### config.mk
export PLATFORM = asap7
export DESIGN_NAME = contador_mod_n_flat
export DESIGN_NICKNAME = d
export VERILOG_FILES = /design/src/rtl/contador_mod_n_pkg.sv /design/src/rtl/contador_mod_n_if.sv /design/src/rtl/contador_mod_n_step.sv /design/src/rtl/contador_mod_n.sv /design/src/flat_wrapper.sv
export SDC_FILE = /design/constraint.sdc
export NUM_CORES = 1
export LEC_CHECK = 0
export ABC_AREA = 1
export ABC_CLOCK_PERIOD_IN_PS = 290
export BUFFER_PORTS_ARGS = -buffer_cell BUFx2_ASAP7_75t_R
export CAP_MARGIN = 20
export CORE_MARGIN = 1
export CORE_UTILIZATION = 40
export CORNER = BC
export CTS_CLUSTER_SIZE = 30
export DETAILED_ROUTE_END_ITERATION = 7
export GPL_TIMING_DRIVEN = 1
export PLACE_DENSITY = 0.64
export SYNTH_ARGS = -nofsm -noshare
export SYNTH_HDL_FRONTEND = slang
export SYNTH_SLANG_ARGS = --single-unit
### constraint.sdc
# times in ps, capacitances in fF
create_clock -name clock -period 290 [get_ports clock]
set_input_delay 58 -clock clock [delete_from_list [all_inputs] [get_ports clock]]
set_output_delay 58 -clock clock [all_outputs]
set_load 1 [all_outputs]
### src/rtl/contador_mod_n_pkg.sv
// rtl/contador_mod_n_pkg.sv - shared direction constants and width helper for mod-N counters
package contador_mod_n_pkg;

  localparam logic DIR_UP   = 1'b1;
  localparam logic DIR_DOWN = 1'b0;

  // Smallest width whose range covers n states (minimum 1 bit).
  function automatic int clog2(input int n);
    int r;
    r = 1;
    for (int i = 1; i < 32; i++) begin
      if ((1 << r) < n) r = i + 1;
    end
    return r;
  endfunction

endpackage

### src/rtl/contador_mod_n_if.sv
// rtl/contador_mod_n_if.sv - control and status bundle of one counter digit
interface contador_mod_n_if #(
  parameter int WIDTH = 3
);

  logic             enable;
  logic             up_down;
  logic             clear;
  logic             load;
  logic [WIDTH-1:0] load_value;
  logic [WIDTH-1:0] S;
  logic             terminal;
  logic             wrap;
  logic             load_error;

  modport master (
    output enable, up_down, clear, load, load_value,
    input  S, terminal, wrap, load_error
  );

  modport slave (
    input  enable, up_down, clear, load, load_value,
    output S, terminal, wrap, load_error
  );

endinterface

### src/rtl/contador_mod_n_step.sv
// rtl/contador_mod_n_step.sv - combinational mod-N successor/predecessor with wrap flag
module mod_n_step
  import contador_mod_n_pkg::*;
#(
  parameter int MODULO = 5,
  parameter int WIDTH  = 3
) (
  input  logic [WIDTH-1:0] s,
  input  logic             up_down,
  output logic [WIDTH-1:0] s_next,
  output logic             wrap
);

  localparam logic [WIDTH-1:0] MAX_VAL = WIDTH'(MODULO - 1);

  // Boundaries are tested before the +/-1 so no intermediate exceeds MODULO-1.
  always_comb begin
    s_next = s;
    wrap   = 1'b0;
    if (up_down == DIR_UP) begin
      if (s >= MAX_VAL) begin
        s_next = '0;
        wrap   = 1'b1;
      end else begin
        s_next = s + 1'b1;
      end
    end else begin
      if (s == '0) begin
        s_next = MAX_VAL;
        wrap   = 1'b1;
      end else begin
        s_next = s - 1'b1;
      end
    end
  end

endmodule

### src/rtl/contador_mod_n.sv
// rtl/contador_mod_n.sv - cascadable synchronous modulo-N up/down counter
module contador_mod_n
  import contador_mod_n_pkg::*;
#(
  parameter int MODULO = 5,
  parameter int WIDTH  = clog2(MODULO)
) (
  input  logic             clock,
  input  logic             reset,
  contador_mod_n_if.slave  bus
);

  localparam logic [WIDTH-1:0] MAX_VAL = WIDTH'(MODULO - 1);
  localparam logic [WIDTH:0]   MOD_EXT = (WIDTH + 1)'(MODULO);

  if (MODULO < 2 || MODULO > (2 ** WIDTH)) begin : g_bad_modulo
    $error("contador_mod_n: MODULO out of range for WIDTH");
  end

  logic [WIDTH-1:0] s_q, s_d;
  logic             terminal_q, terminal_d;
  logic             wrap_q, wrap_d;
  logic             load_error_q, load_error_d;

  logic [WIDTH-1:0] step_next;
  logic             step_wrap;

  mod_n_step #(
    .MODULO (MODULO),
    .WIDTH  (WIDTH)
  ) u_step (
    .s      (s_q),
    .up_down(bus.up_down),
    .s_next (step_next),
    .wrap   (step_wrap)
  );

  always_comb begin
    s_d          = s_q;
    wrap_d       = 1'b0;
    load_error_d = 1'b0;
    if (bus.clear) begin
      s_d = '0;
    end else if (bus.load) begin
      if ({1'b0, bus.load_value} < MOD_EXT) begin
        s_d = bus.load_value;
      end else begin
        s_d          = '0;
        load_error_d = 1'b1;
      end
    end else if (bus.enable) begin
      s_d    = step_next;
      wrap_d = step_wrap;
    end
    // Terminal follows the value being registered and the direction seen now.
    terminal_d = (bus.up_down == DIR_UP) ? (s_d == MAX_VAL) : (s_d == '0);
  end

  always_ff @(posedge clock or negedge reset) begin
    if (!reset) begin
      s_q          <= '0;
      terminal_q   <= 1'b0;
      wrap_q       <= 1'b0;
      load_error_q <= 1'b0;
    end else begin
      s_q          <= s_d;
      terminal_q   <= terminal_d;
      wrap_q       <= wrap_d;
      load_error_q <= load_error_d;
    end
  end

  assign bus.S          = s_q;
  assign bus.terminal   = terminal_q;
  assign bus.wrap       = wrap_q;
  assign bus.load_error = load_error_q;

endmodule

### src/flat_wrapper.sv
// flat-port wrapper written by rule: the top's interface ports become plain ports
module contador_mod_n_flat import contador_mod_n_pkg::*;
#(
  parameter int MODULO = 5,
  parameter int WIDTH  = clog2(MODULO)
)
  (clock, reset, bus_enable, bus_up_down, bus_clear, bus_load, bus_load_value, bus_S, bus_terminal, bus_wrap, bus_load_error);
  contador_mod_n_if #(.WIDTH(WIDTH)) bus_i ();
  input  logic clock;
  input  logic reset;
  input wire logic [$bits(bus_i.enable)-1:0] bus_enable;
  input wire logic [$bits(bus_i.up_down)-1:0] bus_up_down;
  input wire logic [$bits(bus_i.clear)-1:0] bus_clear;
  input wire logic [$bits(bus_i.load)-1:0] bus_load;
  input wire logic [$bits(bus_i.load_value)-1:0] bus_load_value;
  output wire logic [$bits(bus_i.S)-1:0] bus_S;
  output wire logic [$bits(bus_i.terminal)-1:0] bus_terminal;
  output wire logic [$bits(bus_i.wrap)-1:0] bus_wrap;
  output wire logic [$bits(bus_i.load_error)-1:0] bus_load_error;
  assign bus_i.enable = bus_enable;
  assign bus_i.up_down = bus_up_down;
  assign bus_i.clear = bus_clear;
  assign bus_i.load = bus_load;
  assign bus_i.load_value = bus_load_value;
  assign bus_S = bus_i.S;
  assign bus_terminal = bus_i.terminal;
  assign bus_wrap = bus_i.wrap;
  assign bus_load_error = bus_i.load_error;
  contador_mod_n #(.MODULO(MODULO), .WIDTH(WIDTH)) u_core (.clock(clock), .reset(reset), .bus(bus_i));
endmodule
==> metrics.md, run 1 <==
| Metric | Value |
|---|---|
| Top cell type by total area after synthesis | `DFFASRHQNx1` |
| PwrDens | `~9000 nW/um2` |
| Area Overhead vs Synth | `27.0%` |
| FF+latch count, synth | `6` |
| DRT Wirelength | `approximately 96 um` |
| TritonCTS clock tree | `done` |
| Row count | `15` |
| Top post-synthesis cells by area | `DFFASRHQNx1 (32%), NAND2x1 (9.8%), OAI21x1 (8.2%), INVx1 (6.8%), AOI21x1 (6.6%)` |
| Vias in the first global route | `around 450` |
| Register area share after synthesis | `0.320` |
| Status | `completed` |
| Max Slew Vio Count | `0` |
| Routed vias/inst | `roughly 4.4` |
| Worst path top cell family by delay | `flip-flops` |
| Clock tree buffer depth | `2` |
| Top FF cell, synth | `DFFASRHQNx1` |
| Syn avg cell area | `~0.13 um2` |
| Remaining design rule violation count | `0` |
| Worst skew pair latency | `approximately 26 ps` |
| CTS Sinks | `6` |
| RR Startpoint | `u_core.bus.S[0]` |
| Hold violation count in the final report | `0` |
| Cell with the most instances after synthesis | `INVx1` |
| # diodes | `0` |
| Post-synth top area share | `0.320` |
| Worst Setup SP | `u_core.bus.S[0]` |
| Cell variety after synth | `20` |
| Tot Pwr | `0.0793 mW` |
| Total CTS buffers | `3` |
| Area of the core | `approximately 17 um2` |
| Dpl cells | `a little over 100` |
| Avg WL per Cell | `slightly above 0.9 um` |
| DRT M2 WL | `34 um` |
| Worst IR drop on VDD | `between 3 and 4 mV` |
| Worst-path fanout max | `7` |
| Remaining Overflow, GRT | `0` |
| RSZ-0062 raised after global routing | `false` |
| CP Buf/Inv Count | `2` |
| Mapped Area | `around 7.1 um2` |
| Largest net degree at the start of global routing | `8` |
| Post-synth ARST share | `1.00` |
| Slew margin rel. | `0.787` |
| Routed wl M3 | `43 um` |
| Drt pass-1 iters | `2` |
| Final net count | `87` |
| Worst-path clk slew | `9 ps` |
| Hold_buf cts | `0` |
| Initial detailed-routing violation count | `2` |
| Syn Inst Count | `between 50 and 60` |
| Worst path cell trace | `INVx1 -> BUFx2` |
| Final setup viols | `0` |
| Hold WC Path Type | `in -> async` |
| Setup_tns | `0 ps` |
| Final min period | `189 ps` |
| Pre-CTS setup slack | `about 110 ps` |
| Input/output buffers | `14` |
| Antenna Nets Post-Route | `0` |
| Reg-to-reg endpoint | `u_core.bus.terminal` |
| FF-to-FF path depth | `6` |
| Die Y | `6.22 um` |
| Setup ws final | `101 ps` |
| CP max-delay cell | `DFFASRHQNx1` |
| Non-Filler Instances | `around 110` |
| Detailed placement HPWL | `approximately 90 um` |
| Die Wd | `between 6 and 7 um` |
| Gpl congestion | `between 0.4 and 0.5` |
| Clock Skews | `about 1.0 ps` |
| Filler cells | `96` |
| Slowest stage delay, CP | `approximately 66 ps` |
| Reg-to-reg setup timing slack | `about 120 ps` |
| Via count | `between 400 and 500` |
| H-tree Lvls | `1` |
| Final Cycle Share | `0.652` |
| Clk root buf | `BUFx2` |
| Yosys warning total | `1` |
| Die Area | `38.7 um2` |
| M4 wire length | `14 um` |
| Critical Path RT | `232 ps` |
| Max Cap Viol | `0` |
| Worst-Margin Slew | `~70 ps` |
| Post_cts resized | `0` |
| Starting Density | `0.423` |
| P_leak | `around 4.5 nW` |
| Max Freq | `between 5000 and 6000 MHz` |
| Share of cells above drive strength 1 | `0.355` |
| Startpoint Class | `flip-flop` |
| Critical Path End | `bus_S[0]` |
| First-pass GRT wire length | `approximately 170 um` |
| Most frequent cells after synthesis | `INVx1 (11), NAND2x1 (8), DFFASRHQNx1 (6), OAI21x1 (5)` |
| WP data arrival | `~130 ps` |
| Total GRT Usage | `0.0363` |
| Worst setup EP type | `output port` |
| Crit Path Class | `reg -> out` |
| I/O pin cnt | `15` |
| Post-CTS setup repair buffer count | `0` |
| Critical path depth in cells | `2` |
[sequential cells by signal (all words and copies together) (netlist names)]
| name | count |
|---|---|
| u_core.bus.wrap | 1 |
| u_core.bus.S | 3 |
| u_core.bus.terminal | 1 |
| u_core.bus.load_error | 1 |
[placed cells by master, fill, tap and decap left out]
cell type and count:
NAND3x1 1, NAND2x2 1, NOR2x1 3, XNOR2x2 1, AOI21x1 4, NAND2x1 8
AND3x1 4, XOR2x1 1, DFFASRHQNx1 6, NOR2x2 1, OAI21x1 5, AND2x2 3
BUFx2 17, AND2x4 1, OA21x2 1, INVx4 1, TIEHIx1 6, XOR2x2 1
INVx1 11
[worst register-to-register path: stages (launching register included)]
cell and delay, ps:
DFFASRHQNx1 67, XNOR2x2 34, OAI21x1 10, OAI21x1 9
AOI21x1 13, NAND2x1 12, NOR2x2 8
[final cells by class]
class | count | area [um2] | share of cell area
clock buffers | 3 | 0.219 | 0.0242
inverters | 12 | 0.569 | 0.0629
multi-input cells | 35 | 3.82 | 0.423
flip-flops and latches | 6 | 2.27 | 0.252
well taps | 30 | 0.875 | 0.0968
tie cells | 6 | 0.262 | 0.0290
repair buffers | 14 | 1.02 | 0.113
[stage by stage]
stage	hold slack, ps	util	area (um2)
6_report	27.3	0.537	9.04
5_1_grt	25.6	0.537	9.04
4_1_cts	27.1	0.537	9.04
3_5_place_dp	61.1	0.524	8.82
3_3_place_gp	60.9	0.524	8.82
2_1_floorplan	41.1	-	7.33
[per-layer routing]
metal | track usage | part of all wire | up-vias
M4 | 0.0371 | 0.15 | 5
M7 | 0 | 0 | -
M3 | 0.0664 | 0.45 | 20
M1 | - | - | 200
M5 | 0.0119 | 0.042 | 0
M2 | 0.0652 | 0.35 | 245
M6 | 0 | 0 | 0
[how the worst min path moves through the flow]
stage	endpoint	slack, ps	depth (start not counted)
after floorplan	u_core.bus.S[0]	41	0
after global placement	u_core.bus.terminal	61	1
after detailed placement	u_core.bus.terminal	61	1
after CTS	u_core.bus.terminal	27	1
after global routing	u_core.bus.wrap	26	1
final	u_core.bus.wrap	27	1
[cells by family after synthesis]
family | count (synthesis) | share of synthesized area
flops | 6 | 0.320
xor+xnor | 3 | 0.0697
simple gates | 22 | 0.305
other cells | 1 | 0.00615
buf+inv | 14 | 0.137
compound gates | 10 | 0.162
[report_power, final]
| group | internal, mW | switching [mW] |
|---|---|---|
| combinational | 0.0135 | 0.0152 |
| clock | 0.0137 | 0.0103 |
| sequential | 0.0234 | 0.00321 |
Power figures use the tool's default switching activity.
==> run 2: changes to the inputs <==
--- a/config.mk
+++ b/config.mk
@@ -5,8 +5,8 @@
 export SDC_FILE = /design/constraint.sdc
 export NUM_CORES = 1
 export LEC_CHECK = 0
-export ABC_AREA = 1
-export ABC_CLOCK_PERIOD_IN_PS = 290
+export ABC_AREA = 0
+export ABC_CLOCK_PERIOD_IN_PS = 150
 export BUFFER_PORTS_ARGS = -buffer_cell BUFx2_ASAP7_75t_R
 export CAP_MARGIN = 20
 export CORE_MARGIN = 1
@@ -15,7 +15,7 @@
 export CTS_CLUSTER_SIZE = 30
 export DETAILED_ROUTE_END_ITERATION = 7
 export GPL_TIMING_DRIVEN = 1
-export PLACE_DENSITY = 0.64
+export PLACE_DENSITY = 0.67
 export SYNTH_ARGS = -nofsm -noshare
 export SYNTH_HDL_FRONTEND = slang
 export SYNTH_SLANG_ARGS = --single-unit
==> constraint.sdc (replaced) <==
# times in ps, capacitances in fF
create_clock -name clock -period 150 [get_ports clock]
set_input_delay 30 -clock clock [delete_from_list [all_inputs] [get_ports clock]]
set_output_delay 30 -clock clock [all_outputs]
set_load 1 [all_outputs]
==> run 2 against run 1 <==
Compared with the run above:
- the run now ends with negative setup slack unresolved
- combinational power increased by 110%
- flip-flop and latch count stayed put
- die area fell by 3.6%
- wire length rose by 38%
- clock skew barely moved
==> metrics.md, run 2 <==
| Metric | Value |
|---|---|
| Status | `finished with violations` |
| Failing checks | `negative setup slack` |
| Hold violation count in the final report | `0 (unchanged)` |
| M4 wire length | `15 um (+7.1%)` |
| Non-Filler Instances | `118 (+11%)` |
| Max reg flops | `3 (unchanged)` |
| Slew margin rel. | `0.890 (+0.103)` |
| Mapped Area | `6.74 um2 (-5.3%)` |
| Pre-CTS setup slack | `-16.8 ps (-131 ps)` |
| Die Area | `37.2 um2 (-3.6%)` |
| Comb power frac | `0.390 (+0.028)` |
| Syn Inst Count | `55 (-1.8%)` |
| Drt pass-1 iters | `2 (unchanged)` |
| Routed wl M3 | `63 um (+47%)` |
| Most frequent cells after synthesis | `INVx1 (8), DFFASRHQNx1 (6), AND3x1 (5), AO21x1 (4), INVx2 (4)` |
| Tot Pwr | `0.156 mW (+96%)` |
| Cell with the most instances after synthesis | `INVx1` |
| Die Y | `6.10 um (-1.8%)` |
| Initial detailed-routing violation count | `15 (+13)` |
| Worst path cell trace | `BUFx3 -> INVx2 -> OA211x2 -> OR3x1 -> AO221x1 -> AND4x2` |
| Clock share of power | `0.304 (about the same)` |
| Commonest non-fill, non-tap cell in the layout | `BUFx2` |
| Remaining design rule violation count | `0 (unchanged)` |
| Avg WL per Cell | `1.12 um (+24%)` |
| Total GRT Usage | `0.0505 (+0.0141)` |
| Final Cycle Share | `1.12` |
| Post-synth top area share | `0.338 (+0.0180)` |
| Worst-path clk slew | `9 ps (about the same)` |
| Most frequent cells in the layout | `BUFx2 (17), BUFx3 (14), INVx1 (7)` |
| Final min period | `between 150 and 200 ps` |
| RSZ-0062 raised after global routing | `true` |
| Critical Path RT | `162 ps (-70 ps)` |
| Max Cap Viol | `0 (unchanged)` |
| Worst-Margin Slew | `35.3 ps (-33.0 ps)` |
| Top FF cell, synth | `DFFASRHQNx1` |
| Final setup viols | `4 (+4)` |
| Final net count | `101 (+16%)` |
| Antenna Nets Post-Route | `0 (unchanged)` |
| Clk root buf | `BUFx2` |
| Via count | `613 (+30%)` |
| TritonCTS clock tree | `done` |
| Remaining Overflow, GRT | `0 (unchanged)` |
| I/O pin cnt | `15 (unchanged)` |
| Total CTS buffers | `3 (unchanged)` |
| Routed vias/inst | `5.19 (+17%)` |
| Post-synth ARST share | `1.00 (unchanged)` |
| Input/output buffers | `14 (unchanged)` |
| Clock Skews | `1.03 ps (+0.0285 ps)` |
| Starting Density | `0.440 (+0.0175)` |
| CTS Sinks | `6 (unchanged)` |
| Pint | `0.104 mW (+110%)` |
| PwrDens | `15400 nW/um2 (+76%)` |
| Vias in the first global route | `602 (+33%)` |
| Worst path top cell family by delay | `flip-flops` |
| Slowest stage delay, CP | `50 ps (-16 ps)` |
| Clock tree buffer depth | `2 (unchanged)` |
| Detailed placement HPWL | `114 um (+27%)` |
| Sw frac | `0.334 (-0.0287)` |
| Top cell type by total area after synthesis | `DFFASRHQNx1` |
| Switch Pwr | `0.0520 mW (+81%)` |
| Worst-path fanout max | `5 (-2)` |
| Sequential Power Share | `0.305 (-0.030)` |
| Die Wd | `6.10 um (-1.8%)` |
| Worst skew pair latency | `26 ps (about the same)` |
| DRT M2 WL | `45 um (+32%)` |
| P_leak | `5.69 nW (+26%)` |
| Worst IR drop on VDD | `3.79 mV (+22%)` |
| Hold WC Path Type | `in -> async` |
| Largest net degree at the start of global routing | `9 (+1)` |
| Area Overhead vs Synth | `50.0%` |
| First-pass GRT wire length | `228 um (+37%)` |
| CP Buf/Inv Count | `2 (unchanged)` |
| # diodes | `0 (unchanged)` |
| Final Hold Slack | `10.6 ps (-16.7 ps)` |
| Max Freq | `roughly 6000 MHz` |
| Yosys warning total | `1 (unchanged)` |
| Dpl cells | `114 (+11%)` |
| Share of cells above drive strength 1 | `0.511 (+0.156)` |
| FF+latch count, synth | `6 (unchanged)` |
| Top post-synthesis cells by area | `DFFASRHQNx1 (34%), AND3x1 (6.5%), AO21x1 (5.2%), INVx1 (5.2%), NAND2x1 (3.9%)` |
| Worst setup EP type | `flip-flop` |
| Row count | `14 (-1)` |
| Setup ws final | `-17.5 ps (-118 ps)` |
| H-tree Lvls | `1 (unchanged)` |
| WP data arrival | `180 ps (+49 ps)` |
| Gpl congestion | `0.484 (+0.73%)` |
| DRT Wirelength | `132 um (+38%)` |
| Max Slew Vio Count | `0 (unchanged)` |
| Area of the core | `15.3 um2 (-9.1%)` |
| CP max-delay cell | `DFFASRHQNx1` |
| Register area share after synthesis | `0.338 (+0.0180)` |
| Filler cells | `99 (+3.1%)` |
| Syn avg cell area | `0.122 um2 (-3.6%)` |
| Cell variety after synth | `25 (+25%)` |
| Crit Path Class | `reg -> reg` |
| Startpoint Class | `flip-flop` |
## run 2: final timing paths
check	from	endpoint	slack, ps	cells past startpoint
max in group asynchronous	reset	u_core.bus.load_error	128	2
min in group clock	bus_load_value[0]	u_core.bus.S[0]	22	3
setup / recovery	u_core.bus.S[0]	u_core.bus.terminal	-17	6
setup reg to reg	u_core.bus.S[0]	u_core.bus.terminal	-17	6
hold / removal	reset	u_core.bus.terminal	11	2
hold reg to reg	u_core.bus.S[2]	u_core.bus.wrap	75	3
## run 2: final cells by class
class | count | area [um2] | share of cell area
tie cells | 6 | 0.262 | 0.0260
inverters | 12 | 0.598 | 0.0592
clock buffers | 3 | 0.219 | 0.0216
multi-input cells | 35 | 3.69 | 0.365
repair buffers | 28 | 2.25 | 0.222
flip-flops and latches | 6 | 2.27 | 0.225
well taps | 28 | 0.816 | 0.0808
## run 2: repair_timing
| item | in CTS | in global routing |
|---|---|---|
| gates resized for setup | 2 | 0 |
| setup buffers | 0 | 0 |
| endpoints found under the hold margin | 6 | 0 |
| cloned | 0 | 0 |
| hold buffers | 1 | 0 |
| setup endpoints to repair | 5 | 5 |
| pin swaps | 4 | 0 |
## run 2: through the flow
| step | instance area (um2) | setup TNS, ps | util |
|---|---|---|---|
| 2_1_floorplan | 6.95 | -20.1 | - |
| 3_3_place_gp | 9.78 | -31.6 | 0.639 |
| 3_5_place_dp | 9.78 | -31.6 | 0.639 |
| 4_1_cts | 10.1 | -44.2 | 0.660 |
| 5_1_grt | 10.1 | -67.7 | 0.660 |
| 6_report | 10.1 | -43.1 | 0.660 |
## run 2: kinds of logic after synthesis
group,synth area share
compound gates,0.221
buf+inv,0.108
simple gates,0.303
other cells,0.00649
flops,0.338
xor+xnor,0.0238
## run 2: worst reg2reg max path, stage delays in order, from the launching register on
cell	delay (ps)
DFFASRHQNx1	50
BUFx3	22
INVx2	7
OA211x2	19
OR3x1	13
AO221x1	18
AND4x2	25
## run 2: per-layer routing
layer / part of all wire / GRT usage
M7: 0 / 0
M6: 0 / 0
M5: 0.061 / 0.0291
M4: 0.11 / 0.0260
M3: 0.48 / 0.0944
M2: 0.34 / 0.0998
## run 2: power groups by stage
| stage | Combinational, mW | Sequential [mW] | Clock [mW] |
|---|---|---|---|
| floorplan | 0.0334 | 0.0492 | 0 |
| global placement | 0.0595 | 0.0484 | 0 |
| detailed placement | 0.0598 | 0.0484 | 0 |
| CTS | 0.0610 | 0.0476 | 0.0484 |
| global route | 0.0636 | 0.0478 | 0.0517 |
| finish | 0.0608 | 0.0476 | 0.0474 |
==> run 3: changes to the inputs <==
--- a/config.mk
+++ b/config.mk
@@ -9,13 +9,13 @@
 export ABC_CLOCK_PERIOD_IN_PS = 150
 export BUFFER_PORTS_ARGS = -buffer_cell BUFx2_ASAP7_75t_R
 export CAP_MARGIN = 20
-export CORE_MARGIN = 1
-export CORE_UTILIZATION = 40
+export CORE_AREA = 1 1 5.1 5.3
 export CORNER = BC
-export CTS_CLUSTER_SIZE = 30
+export CTS_CLUSTER_SIZE = 24
 export DETAILED_ROUTE_END_ITERATION = 7
+export DIE_AREA = 0 0 6.1 6.3
 export GPL_TIMING_DRIVEN = 1
-export PLACE_DENSITY = 0.67
+export PLACE_DENSITY = 0.69
 export SYNTH_ARGS = -nofsm -noshare
 export SYNTH_HDL_FRONTEND = slang
 export SYNTH_SLANG_ARGS = --single-unit
==> run 3 against run 2 <==
Compared with the run above:
- the flow still finishes with violations (negative setup slack)
- cell count rose by 3.4%
- clock power barely moved
- critical path type unchanged
- sequential share of layout area fell by 0.54 points
- combinational power rose by 3%
- critical path depth did not move
- first-iteration DRC count fell by 100%
- maximum frequency rose by 1.6%
- clock skew rose by 0.18 ps
- highest routed layer unchanged
- wire length rose by 1.5%
- global-route usage fell by 0.37 points
- power rose by 0.77%
==> metrics.md, run 3 (synthesis results as in run 2) <==
| Metric | Value |
|---|---|
| Worst skew pair latency | `26 ps (about the same)` |
| PwrDens | `15200 nW/um2 (-1.6%)` |
| Via count | `622 (+1.5%)` |
| Comb power frac | `0.397 (+0.007)` |
| H-tree Lvls | `1 (unchanged)` |
| Multi-input logic area | `3.69 um2 (unchanged)` |
| Tot Pwr | `0.157 mW (+0.77%)` |
| Pint | `0.105 mW (+1.1%)` |
| Die Area | `38.4 um2 (+3.2%)` |
| Avg WL per Cell | `1.10 um (-1.8%)` |
| RR Startpoint | `u_core.bus.S[1]` |
| Starting Density | `0.411 (-0.0293)` |
| Worst path top cell family by delay | `flip-flops` |
| Remaining Overflow, GRT | `0 (unchanged)` |
| Clk root buf | `BUFx2` |
| Post-CTS setup repair buffer count | `0 (unchanged)` |
| Final min period | `165 ps (-2.62 ps)` |
| RSZ-0062 raised after global routing | `true` |
| Final net count | `103 (+2.0%)` |
| CP max-delay cell | `DFFASRHQNx1` |
| Die Y | `6.30 um (+3.2%)` |
| First-pass GRT wire length | `224 um (-1.8%)` |
| Reg-to-reg endpoint | `u_core.bus.terminal` |
| Row count | `15 (+1)` |
| Non-Filler Instances | `122 (+3.4%)` |
| Max reg flops | `3 (unchanged)` |
| Worst-path clk slew | `9 ps (about the same)` |
| Antenna Nets Post-Route | `0 (unchanged)` |
| Share of cells above drive strength 1 | `0.511 (about the same)` |
| Max Cap Viol | `0 (unchanged)` |
| FF-to-FF path depth | `6 (unchanged)` |
| TritonCTS clock tree | `done` |
| Clock tree buffer depth | `2 (unchanged)` |
| Dpl cells | `118 (+3.5%)` |
| Die Wd | `6.10 um (about the same)` |
| Worst setup EP type | `flip-flop` |
| CTS Sinks | `6 (unchanged)` |
| Crit Path Class | `reg -> reg` |
| Status | `finished with violations` |
| Clock Skews | `1.21 ps (+0.179 ps)` |
| Detailed placement HPWL | `116 um (+1.3%)` |
| Reg-to-reg setup timing slack | `-15 ps (+3 ps)` |
| Area of the core | `16.4 um2 (+7.1%)` |
| Filler cells | `98 (-1.0%)` |
| Setup ws final | `-14.9 ps (+2.62 ps)` |
| Area Overhead vs Synth | `53.7%` |
| Total CTS buffers | `3 (unchanged)` |
| Design area | `10.4 um2 (+2.5%)` |
| Failing checks | `negative setup slack` |
| Vias in the first global route | `603 (+0.17%)` |
| Sequential Power Share | `0.302 (-0.003)` |
| Switch Pwr | `0.0521 mW (+0.15%)` |
| Critical Path RT | `163 ps (about the same)` |
| Largest net degree at the start of global routing | `7 (-2)` |
| CP Buf/Inv Count | `2 (unchanged)` |
| Final Cycle Share | `1.10 (-0.0174)` |
| Commonest non-fill, non-tap cell in the layout | `BUFx3` |
| Input/output buffers | `14 (unchanged)` |
| Sw frac | `0.332 (-0.00205)` |
| P_leak | `5.93 nW (+4.3%)` |
| Slowest stage delay, CP | `50 ps (about the same)` |
| Reg area | `2.27 um2 (unchanged)` |
| Max Freq | `6070 MHz (+1.6%)` |
| # diodes | `0 (unchanged)` |
| Worst IR drop on VDD | `3.11 mV (-18%)` |
| Worst path cell trace | `BUFx3 -> INVx2 -> OA211x2 -> OR3x1 -> AO221x1 -> AND4x2` |
| Final setup viols | `3 (-1)` |
| Remaining design rule violation count | `0 (unchanged)` |
| Clock share of power | `0.301 (-0.003)` |
| Startpoint Class | `flip-flop` |
| Drt pass-1 iters | `1 (-1)` |
| Total GRT Usage | `0.0468 (-0.00368)` |
| Most frequent cells in the layout | `BUFx3 (17), BUFx2 (16), INVx1 (8)` |
| DRT Wirelength | `134 um (+1.5%)` |
| Pre-CTS setup slack | `-13.5 ps (+3.35 ps)` |
| Gpl congestion | `0.499 (+3.1%)` |
| I/O pin cnt | `15 (unchanged)` |
| Hold WC Path Type | `in -> async` |
| Hold violation count in the final report | `0 (unchanged)` |
| WP data arrival | `178 ps (-2 ps)` |
| Initial detailed-routing violation count | `0 (-15)` |
| Slew margin rel. | `0.899 (+0.00959)` |
| Max Slew Vio Count | `0 (unchanged)` |
| Worst-path fanout max | `5 (unchanged)` |
| Placed instance area | `10.0 um2 (+2.4%)` |
| Routed vias/inst | `5.10 (-1.9%)` |
| Worst-Margin Slew | `32.2 ps (-3.07 ps)` |
[run 3: power groups by stage]
| stage | sequential [mW] | combinational (mW) | clock [mW] |
|---|---|---|---|
| CTS | 0.0474 | 0.0619 | 0.0484 |
| finish | 0.0474 | 0.0624 | 0.0473 |
| floorplan | 0.0492 | 0.0334 | 0 |
| global placement | 0.0481 | 0.0605 | 0 |
| detailed placement | 0.0481 | 0.0610 | 0 |
| global route | 0.0476 | 0.0649 | 0.0515 |
[run 3: per-stage QoR]
step | setup TNS [ps] | hold WS, ps | utilization
2_1_floorplan | -20.1 | 13.1 | -
3_3_place_gp | -15.4 | 33.4 | 0.611
3_5_place_dp | -16.7 | 33.6 | 0.611
4_1_cts | -26.6 | 9.86 | 0.629
5_1_grt | -41.1 | 8.84 | 0.631
6_report | -28.5 | 9.97 | 0.631
[run 3: what timing repair did]
| item | 4_1_cts | 5_1_grt |
|---|---|---|
| endpoints found under the setup margin | 4 | 6 |
| endpoints found under the hold margin | 6 | 0 |
| resized for setup | 1 | 2 |
| hold buffers | 1 | 0 |
| pin swaps | 8 | 5 |
[run 3: worst max path at each step]
| stage | endpoint | depth (start not counted) | start | slack [ps] |
|---|---|---|---|---|
| after floorplan | u_core.bus.terminal | 5 | u_core.bus.S[1] | -20 |
| after global placement | u_core.bus.terminal | 6 | u_core.bus.S[1] | -13 |
| after detailed placement | u_core.bus.terminal | 6 | u_core.bus.S[1] | -13 |
| after CTS | u_core.bus.terminal | 6 | u_core.bus.S[0] | -15 |
| after global routing | u_core.bus.terminal | 6 | u_core.bus.S[1] | -18 |
| final | u_core.bus.terminal | 6 | u_core.bus.S[1] | -15 |
[run 3: cell type report]
cell class | count | share of cell area
Inverter | 12 | 0.0577
Tap cell | 30 | 0.0845
Multi-Input combinational cell | 35 | 0.356
Sequential cell | 6 | 0.220
Tie cell | 6 | 0.0254
Clock buffer | 3 | 0.0211
Timing Repair Buffer | 30 | 0.235
[run 3: layer usage]
metal | vias up | GRT usage | routed length (um)
M1 | 254 | - | -
M2 | 326 | 0.0845 | 48
M3 | 30 | 0.0936 | 68
M4 | 12 | 0.0138 | 7
M5 | 0 | 0.0370 | 9
M6 | 0 | 0 | 0
M7 | - | 0 | 0
